==> src/rtl/instr_mem_loader_pkg.sv <==
// Shared types and constants for the instruction memory loader.
// Holds the state encoding, frame-field constants and parameter defaults.
package instr_mem_loader_pkg;

    localparam int unsigned BYTE_W          = 8;
    localparam int unsigned ADDR_W          = 8;
    localparam int unsigned STALL_W         = 16;
    localparam int unsigned DEPTH_DEFAULT   = 32;
    localparam int unsigned TIMEOUT_DEFAULT = 255;

    // Smallest legal frame length and the checksum seed (XOR identity).
    localparam logic [BYTE_W-1:0] LEN_MIN   = 8'd1;
    localparam logic [BYTE_W-1:0] CSUM_INIT = 8'h00;

    typedef enum logic [2:0] {
        ST_IDLE = 3'd0,
        ST_LEN  = 3'd1,
        ST_DATA = 3'd2,
        ST_CSUM = 3'd3,
        ST_DONE = 3'd4,
        ST_ERR  = 3'd5
    } state_e;

    typedef struct packed {
        logic              en;
        logic [ADDR_W-1:0] addr;
        logic [BYTE_W-1:0] data;
    } mem_wr_t;

    function automatic logic len_ok(input logic [BYTE_W-1:0] len, input int unsigned depth);
        return (len >= LEN_MIN) && (32'(len) <= depth);
    endfunction

endpackage

==> src/rtl/instr_mem_loader_if.sv <==
// Byte-stream valid/ready channel feeding the loader.
interface instr_mem_loader_if;
    import instr_mem_loader_pkg::*;

    logic              valid;
    logic [BYTE_W-1:0] data;
    logic              ready;

    modport master (output valid, output data, input  ready);
    modport slave  (input  valid, input  data, output ready);

endinterface

==> src/rtl/loader_stall_timer.sv <==
// Counts idle cycles of an active load; expires on the cycle the count reaches TIMEOUT.
module loader_stall_timer
    import instr_mem_loader_pkg::*;
#(
    parameter int unsigned TIMEOUT = TIMEOUT_DEFAULT
) (
    input  logic clk,
    input  logic rst_n,
    input  logic clear_i,
    input  logic count_en_i,
    output logic expired_c
);

    logic [STALL_W-1:0] cnt_q, cnt_d;

    always_comb begin
        cnt_d = cnt_q;
        if (clear_i) begin
            cnt_d = '0;
        end else if (count_en_i) begin
            cnt_d = cnt_q + STALL_W'(1);
        end
    end

    // Flags the stall cycle that brings the count up to TIMEOUT, so the FSM leaves on that edge.
    assign expired_c = count_en_i && !clear_i && ((32'(cnt_q) + 32'd1) >= TIMEOUT);

    always_ff @(posedge clk or negedge rst_n) begin
        if (!rst_n) begin
            cnt_q <= '0;
        end else begin
            cnt_q <= cnt_d;
        end
    end

endmodule

==> src/rtl/instr_mem_loader.sv <==
// Loads a length/data/checksum byte frame into instruction memory while holding the CPU.
// The CPU is released only after a frame whose XOR checksum matches.
module instr_mem_loader
    import instr_mem_loader_pkg::*;
#(
    parameter int unsigned DEPTH   = DEPTH_DEFAULT,
    parameter int unsigned TIMEOUT = TIMEOUT_DEFAULT
) (
    input  logic              clk,
    input  logic              rst_n,
    input  logic              start_i,
    instr_mem_loader_if.slave in_if,
    output logic              mem_wr_en_o,
    output logic [ADDR_W-1:0] mem_wr_addr_o,
    output logic [BYTE_W-1:0] mem_wr_data_o,
    output logic              cpu_hold_o,
    output logic              load_done_o,
    output logic              load_err_o
);

    state_e            state_q, state_d;
    logic [BYTE_W-1:0] len_q, len_d;
    logic [ADDR_W-1:0] idx_q, idx_d;
    logic [BYTE_W-1:0] csum_q, csum_d;
    mem_wr_t           wr_q, wr_d;
    logic              hold_q, hold_d;
    logic              done_q, done_d;
    logic              err_q, err_d;
    logic              ready_q, ready_d;

    logic accept, start_go, last_byte;
    logic stall_clr, stall_en, stall_exp;

    // ready_q mirrors "state is LEN/DATA/CSUM", so it doubles as the busy flag.
    assign accept    = in_if.valid && ready_q;
    assign start_go  = start_i && (state_q inside {ST_IDLE, ST_DONE, ST_ERR});
    assign last_byte = (idx_q == ADDR_W'(len_q - BYTE_W'(1)));
    assign stall_clr = start_go || accept;
    assign stall_en  = ready_q && !accept;

    loader_stall_timer #(.TIMEOUT(TIMEOUT)) u_stall_timer (
        .clk        (clk),
        .rst_n      (rst_n),
        .clear_i    (stall_clr),
        .count_en_i (stall_en),
        .expired_c  (stall_exp)
    );

    always_ff @(posedge clk or negedge rst_n) begin
        if (!rst_n) begin
            state_q <= ST_IDLE;
        end else begin
            state_q <= state_d;
        end
    end

    always_comb begin
        state_d = state_q;
        unique case (state_q)
            ST_IDLE, ST_DONE, ST_ERR: begin
                if (start_i) state_d = ST_LEN;
            end
            ST_LEN: begin
                if (accept)         state_d = len_ok(in_if.data, DEPTH) ? ST_DATA : ST_ERR;
                else if (stall_exp) state_d = ST_ERR;
            end
            ST_DATA: begin
                if (accept && last_byte) state_d = ST_CSUM;
                else if (stall_exp)      state_d = ST_ERR;
            end
            ST_CSUM: begin
                if (accept)         state_d = (in_if.data == csum_q) ? ST_DONE : ST_ERR;
                else if (stall_exp) state_d = ST_ERR;
            end
            default: state_d = ST_IDLE;
        endcase
    end

    always_comb begin
        len_d   = len_q;
        idx_d   = idx_q;
        csum_d  = csum_q;
        wr_d    = wr_q;
        wr_d.en = 1'b0;
        hold_d  = hold_q;
        done_d  = done_q;
        err_d   = err_q;
        ready_d = state_d inside {ST_LEN, ST_DATA, ST_CSUM};

        if (start_go) begin
            len_d  = '0;
            idx_d  = '0;
            csum_d = CSUM_INIT;
            hold_d = 1'b1;
            done_d = 1'b0;
            err_d  = 1'b0;
        end
        if (accept && (state_q == ST_LEN)) begin
            len_d = in_if.data;
        end
        if (accept && (state_q == ST_DATA)) begin
            wr_d.en   = 1'b1;
            wr_d.addr = idx_q;
            wr_d.data = in_if.data;
            idx_d     = idx_q + ADDR_W'(1);
            csum_d    = csum_q ^ in_if.data;
        end
        // Hold stays asserted on error so the CPU never runs a partial image.
        if ((state_d == ST_DONE) && (state_q != ST_DONE)) begin
            done_d = 1'b1;
            hold_d = 1'b0;
        end
        if ((state_d == ST_ERR) && (state_q != ST_ERR)) begin
            err_d = 1'b1;
        end
    end

    always_ff @(posedge clk or negedge rst_n) begin
        if (!rst_n) begin
            len_q   <= '0;
            idx_q   <= '0;
            csum_q  <= '0;
            wr_q    <= '0;
            hold_q  <= 1'b0;
            done_q  <= 1'b0;
            err_q   <= 1'b0;
            ready_q <= 1'b0;
        end else begin
            len_q   <= len_d;
            idx_q   <= idx_d;
            csum_q  <= csum_d;
            wr_q    <= wr_d;
            hold_q  <= hold_d;
            done_q  <= done_d;
            err_q   <= err_d;
            ready_q <= ready_d;
        end
    end

    assign in_if.ready   = ready_q;
    assign mem_wr_en_o   = wr_q.en;
    assign mem_wr_addr_o = wr_q.addr;
    assign mem_wr_data_o = wr_q.data;
    assign cpu_hold_o    = hold_q;
    assign load_done_o   = done_q;
    assign load_err_o    = err_q;

endmodule

==> src/flat_wrapper.sv <==
// flat-port wrapper written by rule: the top's interface ports become plain ports
module instr_mem_loader_flat import instr_mem_loader_pkg::*;
#(
    parameter int unsigned DEPTH   = DEPTH_DEFAULT,
    parameter int unsigned TIMEOUT = TIMEOUT_DEFAULT
)
  (clk, rst_n, start_i, mem_wr_en_o, mem_wr_addr_o, mem_wr_data_o, cpu_hold_o, load_done_o, load_err_o, in_if_valid, in_if_data, in_if_ready);
  instr_mem_loader_if in_if_i ();
  input  logic clk;
  input  logic rst_n;
  input  logic start_i;
  output logic mem_wr_en_o;
  output logic [ADDR_W-1:0] mem_wr_addr_o;
  output logic [BYTE_W-1:0] mem_wr_data_o;
  output logic cpu_hold_o;
  output logic load_done_o;
  output logic load_err_o;
  input wire logic [$bits(in_if_i.valid)-1:0] in_if_valid;
  input wire logic [$bits(in_if_i.data)-1:0] in_if_data;
  output wire logic [$bits(in_if_i.ready)-1:0] in_if_ready;
  assign in_if_i.valid = in_if_valid;
  assign in_if_i.data = in_if_data;
  assign in_if_ready = in_if_i.ready;
  instr_mem_loader #(.DEPTH(DEPTH), .TIMEOUT(TIMEOUT)) u_core (.clk(clk), .rst_n(rst_n), .start_i(start_i), .in_if(in_if_i), .mem_wr_en_o(mem_wr_en_o), .mem_wr_addr_o(mem_wr_addr_o), .mem_wr_data_o(mem_wr_data_o), .cpu_hold_o(cpu_hold_o), .load_done_o(load_done_o), .load_err_o(load_err_o));
endmodule
==> config.mk <==
export PLATFORM = ihp-sg13g2
export DESIGN_NAME = instr_mem_loader_flat
export DESIGN_NICKNAME = d
export VERILOG_FILES = /design/src/rtl/instr_mem_loader_pkg.sv /design/src/rtl/instr_mem_loader_if.sv /design/src/rtl/loader_stall_timer.sv /design/src/rtl/instr_mem_loader.sv /design/src/flat_wrapper.sv
export SDC_FILE = /design/constraint.sdc
export NUM_CORES = 1
export LEC_CHECK = 0
export BUFFER_PORTS_ARGS = -buffer_cell sg13g2_buf_4
export CAP_MARGIN = 20
export CORE_MARGIN = 20
export CORE_UTILIZATION = 40
export CTS_CLUSTER_DIAMETER = 60
export CTS_CLUSTER_SIZE = 5
export DETAILED_ROUTE_END_ITERATION = 8
export HOLD_SLACK_MARGIN = 0.02
export PLACE_DENSITY = 0.57
export SLEW_MARGIN = 30
export SYNTH_ARGS = -nofsm -noshare
export SYNTH_HDL_FRONTEND = slang
export SYNTH_SLANG_ARGS = --single-unit
==> constraint.sdc <==
create_clock -name clk -period 4.28 [get_ports clk]
set_clock_uncertainty 0.2 [all_clocks]
set_input_delay 0.214 -clock clk [delete_from_list [all_inputs] [get_ports clk]]
set_output_delay 0.214 -clock clk [all_outputs]
set_load 0.02 [all_outputs]
# [After elaboration in Yosys (flattened, before gate mapping)]
# Cells that the tools add are included.
[op_classes] n_addsub=4 magnitude_cmp=3 n_eq_ne=14 mux=20 bitwise_logic=1 reduce_logical=23
[ops] cell="16-bit two-way mux" n=2
[ops] cell="8-bit two-way mux" n=4
[ops] cell="3-bit two-way mux" n=6
[ops] cell="16-bit by 1-bit adder with 17-bit output (second input constant)" n=1
[ops] cell="17-bit by 8-bit greater-or-equal comparator with 1-bit output (second input constant)" n=1
[ops] cell="17-bit two-way mux" n=1
[ops] cell="16-bit by 1-bit adder with 16-bit output (second input constant)" n=1
[ops] cell="8-bit equality test" n=2
[ops] cell="3-bit by 2-bit equality test with 1-bit output (second input constant)" n=4
[ops] cell="3-bit equality test (second input constant)" n=4
[ops] cell="3-bit one-hot mux with 4 select lines" n=1
[ops] cell="1-bit logical AND" n=11
[ops] cell="2-bit nonzero test" n=5
[ops] cell="8-bit by 1-bit adder with 8-bit output (second input constant)" n=1
[ops] cell="8-bit by 1-bit greater-or-equal comparator with 1-bit output (second input constant)" n=1
[ops] cell="8-bit by 6-bit <= comparator with 1-bit output (second input constant)" n=1
[ops] cell="8-bit by 1-bit subtractor with 8-bit output (second input constant)" n=1
[ops] cell="8-bit XOR" n=1
[ops] cell="3-bit by 1-bit equality test with 1-bit output (second input constant)" n=2
[ops] cell="1-bit two-way mux" n=6
[ops] cell="3-bit != test (second input constant)" n=2
[ops] cell="3-bit nonzero test" n=2
[ops] cell="3-bit zero test" n=1
[ops] cell="3-bit OR reduction" n=1
[ops] cell="2 further kinds" n=3
[totals] ff_bits=64 out_inout_bits=21

# [Logic depth before layout (Yosys ltp)]
[depth] ltp_word=13 ltp_mapped=9

# [Cells and area by module]
# A second synthesis with hierarchy kept.
[unflattened] hier_cells=364 area_unflattened_um2=6068.8
[by_module_without_submodules] module="instr_mem_loader" instances=1 cells_each=275 area_each_um2=4566.5 seq_area_each_um2=2351.5
[by_module_without_submodules] module="loader_stall_timer" instances=1 cells_each=89 area_each_um2=1502.3 seq_area_each_um2=783.8

# [Worst setup path after synthesis]
# Ideal clock, no wire load.
[synth_path] path_type="flip-flop to flip-flop" startpoint="register u_core.ready_q, in the netlist u_core.in_if.ready" endpoint="register u_core.err_q, in the netlist u_core.load_err_o" setup_ps=127 t_arrival_ps=1061 t_required_ps=3953 setup_slack_ps=2892 path_stages_with_launch=7 period_less_slack_ps=1388 cell_sequence="dfrbpq_1 > buf_8 > nand2_1 > nor4_2 > a221oi_1 > a21o_1 > o21ai_1"
[synth_via] elab_chain_cells=11 elab_cells_between_ends=17
[synth_lines] item="start: declaration" line="instr_mem_loader.sv:29" text="logic ready_q, ready_d;"
[synth_lines] item="start signal: assignment" line="instr_mem_loader.sv:136" text="ready_q <= ready_d;"
[synth_lines] item="1-bit logical AND" line="instr_mem_loader.sv:35" text="assign accept = in_if.valid && ready_q;"
[synth_lines] item="1-bit zero test or 1-bit logical OR (tied branches)" line="instr_mem_loader.sv:39, instr_mem_loader.sv:38"
[synth_lines] item="1-bit logical AND or 1-bit zero test (tied branches)" line="instr_mem_loader.sv:39, loader_stall_timer.sv:26"
[synth_lines] item="1-bit logical AND (2 in a row)" line="loader_stall_timer.sv:26" text="assign expired_c = count_en_i && !clear_i && ((32'(cnt_q) + 32'd1) >= TIMEOUT);"
[synth_lines] item="3-bit two-way mux" line="instr_mem_loader.sv:65, instr_mem_loader.sv:69, instr_mem_loader.sv:73"
[synth_lines] item="3-bit two-way mux, on equally long branches" line="instr_mem_loader.sv:72, instr_mem_loader.sv:64, instr_mem_loader.sv:68"
[synth_lines] item="3-bit one-hot mux with 4 select lines *" line="instr_mem_loader.sv:59" text="unique case (state_q)"
[synth_lines] item="3-bit equality test *" line="instr_mem_loader.sv:113" text="if ((state_d == ST_ERR) && (state_q != ST_ERR)) begin"
[synth_lines] item="1-bit logical AND *" line="instr_mem_loader.sv:113"
[synth_lines] item="1-bit two-way mux or 2-bit nonzero test (tied branches)"
[synth_lines] item="end signal: assignment" line="instr_mem_loader.sv:135" text="err_q <= err_d;"
[synth_lines] item="end: declaration" line="instr_mem_loader.sv:28" text="logic err_q, err_d;"
# Mark *: on every way between the ends. The rest lies on a longest branch, timed or not.
# A chain may end at the register's enable or synchronous reset.

# [Final worst setup path]
[layout_path] startpoint="register u_core.state_q[0]" endpoint="register u_core.wr_q (netlist bit u_core.mem_wr_addr_o[2])"
[layout_via] elab_chain_cells=2
[layout_lines] item="start: declaration" line="instr_mem_loader.sv:21" text="state_e state_q, state_d;"
[layout_lines] item="start signal: assignment" line="instr_mem_loader.sv:53" text="state_q <= state_d;"
[layout_lines] item="3-bit by 2-bit equality test with 1-bit output" line="instr_mem_loader.sv:101" text="if (accept && (state_q == ST_DATA)) begin"
[layout_lines] item="1-bit logical AND" line="instr_mem_loader.sv:101"
[layout_lines] item="end signal: assignment" line="instr_mem_loader.sv:132" text="wr_q <= wr_d;"
[layout_lines] item="end: declaration" line="instr_mem_loader.sv:25" text="mem_wr_t wr_q, wr_d;"
# Every way passes these cells.

==> flow_summary_export.csv <==
group,metric,value,unit
status,status,"finished with violations",
status,violations,"fanout limit",
logic_synthesis,synth-simple-area-share,21.9,%
global_routing,antenna_found_initial,0,
floorplan,rows,31,
global_routing,grt_max_degree,17,
place,gp_congestion,0.488,
worst_setup_path,critPathKind,"register to register",
timing,post-route-min-period,1760,ps
logic_synthesis,ys_seq_area_share,52.6,%
timing,layout_worst_path_cycle_share,41.1,%
detailed_routing,wl_metal2,5320,um
clock_tree,cts.clk_slew.worst_paths,30,ps
detailed_routing,drc_errors,0,
clock_tree,cts_tree,"built",
clock_tree,h-tree-depth,4,
logic_synthesis,synth_top_area_share,52.6,%
timing,maxSlewViolCount,0,
global_routing,grtUsagemetal2,13.8,%
logic_synthesis,synth_compound_area_share,13.7,%
finish,nFillCells,829,
logic_synthesis,yosysWarningCount,1,
global_routing,grt_pass1_vias,2901,
timing,holdWs,87.9,ps
global_routing,use_metal3,9.95,%
timing,timing.final.ws_setup,2520,ps
global_routing,use_metal4,0,%
place,post-dp-hpwl,7950,um
detailed_routing,drtIter0Drc,112,
logic_synthesis,synth_comb_area_leader,"simple AND/OR/NAND/NOR gates",
detailed_routing,wl_per_cell,24.3,um
flow_run,max_cap_viol_count,0,
finish,drive_above_1_share,12.9,%
finish,final_cell_mix,"o21ai_1, dfrbpq_1, nand2_1",
place,post-place-ws,2530,ps
logic_synthesis,muxShareOfSynthArea,2.74,%
timing,maxSlewHeadroom,84.3,%
clock_tree,cts_setup_buffers,0,
logic_synthesis,syn_nets,376,
detailed_routing,firstDrtPassIters,4,
timing,max_freq,569,MHz
detailed_routing,vias_per_cell,6.28,
min_path,hold_class,"register to register",
global_routing,track_usage,5.84,%
clock_tree,clockRootBuffer,"buf_4",
timing,rsz0062_at_grt,"false",
timing,tns,0,ps
detailed_routing,vias,2731,
finish,num_antenna_cells,0,
worst_setup_path,worst-endpoint-arrival,1770,ps
floorplan,io_pins,33,
floorplan,die_h,162,um
global_routing,grt_pass1_wl,17400,um
floorplan,core_area,14300,um^2
detailed_routing,final_antenna_net_count,0,
global_routing,top_usage_layer,"Metal2",
power_and_ir_drop,total_leakage_power,491,nW
detailed_routing,wl_metal3,5120,um
timing,tightest_slew,393,ps
finish,stdcell_count,435,
detailed_routing,wl,10600,um
floorplan,die_area,26300,um^2
logic_synthesis,synth_top_area_cell,"dfrbpq_1",
floorplan,start_util,41.8,%
logic_synthesis,synth_area_leaders,"dfrbpq_1, o21ai_1, nand2_1, nor2_1, xor2_1",
clock_tree,insertion_delay,340,ps
finish,layout_commonest_cell,"o21ai_1",
power_and_ir_drop,ir_drop,10400,uV
floorplan,tap-cell-count,0,
logic_synthesis,synth_area_per_cell,16.4,um^2
timing,finalHoldViolCount,0,
timing,setup_viol,0,
logic_synthesis,synth_xor_area_share,5.11,%
detailed_routing,wl_metal4,118,um
logic_synthesis,synth.distinct_cells,32,
logic_synthesis,ys_ff_latch,64,
floorplan,die_w,162,um
place,portBuffers,32,
finish,nNetsFinal,449,
worst_setup_path,worstSetupStartpointType,"register",
global_routing,grt_overflow,0,
clock_tree,clkSinkCount,64,
logic_synthesis,synthCells,364,
worst_setup_path,end_kind,"register",
power_and_ir_drop,power.density,278,nW/um^2
logic_synthesis,synth_area,5970,um^2
clock_tree,clockBufferDepth,2,
worst_setup_path,path_max_fanout,8,
finish,area_growth,18.3,%
clock_tree,cts_buffers,17,
worst_setup_path,required,4290,ps
place,dp_cells,407,
timing,drv_fanout,1,
## power breakdown
group	internal (mW)	switching, mW	total (mW)
sequential	0.970	0.0665	1.04
combinational	0.211	0.268	0.480
clock	0.281	0.163	0.445
total	1.46	0.498	1.96
## per-layer routing
layer | vias up | share of wire (%)
Metal5 | - | 0
Metal4 | 0 | 1.1
Metal2 | 1245 | 50
Metal1 | 1447 | -
Metal3 | 39 | 48
## Yosys cell counts, drive strengths merged
cell type and instances:
a21oi 11, nor3 5, xor2 15, dfrbpq 64
nand4 8, or3 1, or4 2, xnor2 6
nor2 37, mux2 9, nor2b 8, and2 5
a21o 3, a22oi 4, nand3 14, nand3b 2
nor4 8, and4 1, nand2 44, nand2b 8
o21ai 67, and3 2, or2 3, a221oi 2
inv 23, buf 12
## flip-flops by register name, summed over array words and instances (netlist names)
register                    flops
u_core.csum_q                   8
u_core.load_err_o               1
u_core.idx_q                    8
u_core.u_stall_timer.cnt_q     16
u_core.len_q                    8
u_core.state_q                  3
u_core.mem_wr_en_o              1
u_core.mem_wr_data_o            8
u_core.cpu_hold_o               1
u_core.in_if.ready              1
u_core.load_done_o              1
u_core.mem_wr_addr_o            8
## path summary, 6_finish.rpt
kind | from | endpoint | slack [ps] | cells past startpoint
min | u_core.mem_wr_addr_o[3] | u_core.mem_wr_addr_o[3] | 90 | 2
min in group asynchronous | rst_n | u_core.load_done_o | 230 | 2
max reg2reg | u_core.state_q[0] | u_core.mem_wr_addr_o[2] | 2520 | 6
min reg2reg | u_core.mem_wr_addr_o[3] | u_core.mem_wr_addr_o[3] | 90 | 2
max | u_core.state_q[0] | u_core.mem_wr_addr_o[2] | 2520 | 6
max in group asynchronous | rst_n | u_core.len_q[2] | 2650 | 6
## per-stage QoR
stage	utilization (%)	cell area (um^2)	total power, mW
finish	49.4	7060	1.96
global route	49.4	7060	2.06
CTS	49.4	7060	1.98
detailed placement	45.4	6490	1.52
global placement	45.4	6490	1.51
floorplan	-	5970	1.35
## worst max-delay path, stage by stage (launching register included)
cell and delay [ps]:
dfrbpq_1 240, nor2_1 120, nand4_1 370, buf_1 240, buf_1 140, buf_1 160, mux2_1 160
## cell type report
type,instances,area (um^2),share of cell area (%)
timing repair buffer,66,811,11.5
inverter,23,127,1.80
multi-input combinational,265,2590,36.7
clock buffer,17,392,5.55
sequential,64,3140,44.4
## cells by family (layout without fill, tap and decap cells)
kind of cell,count (synthesis),after routing
simple gates,148,148
compound gates,87,87
flops,64,64
buf+inv,35,106
xor+xnor,21,21
mux,9,9
## timing repair
action	4_1_cts	5_1_grt
resized for setup	0	0
hold buffers	11	0
hold endpoints to repair	30	0
Note: power is estimated with default switching activity, not from simulation.
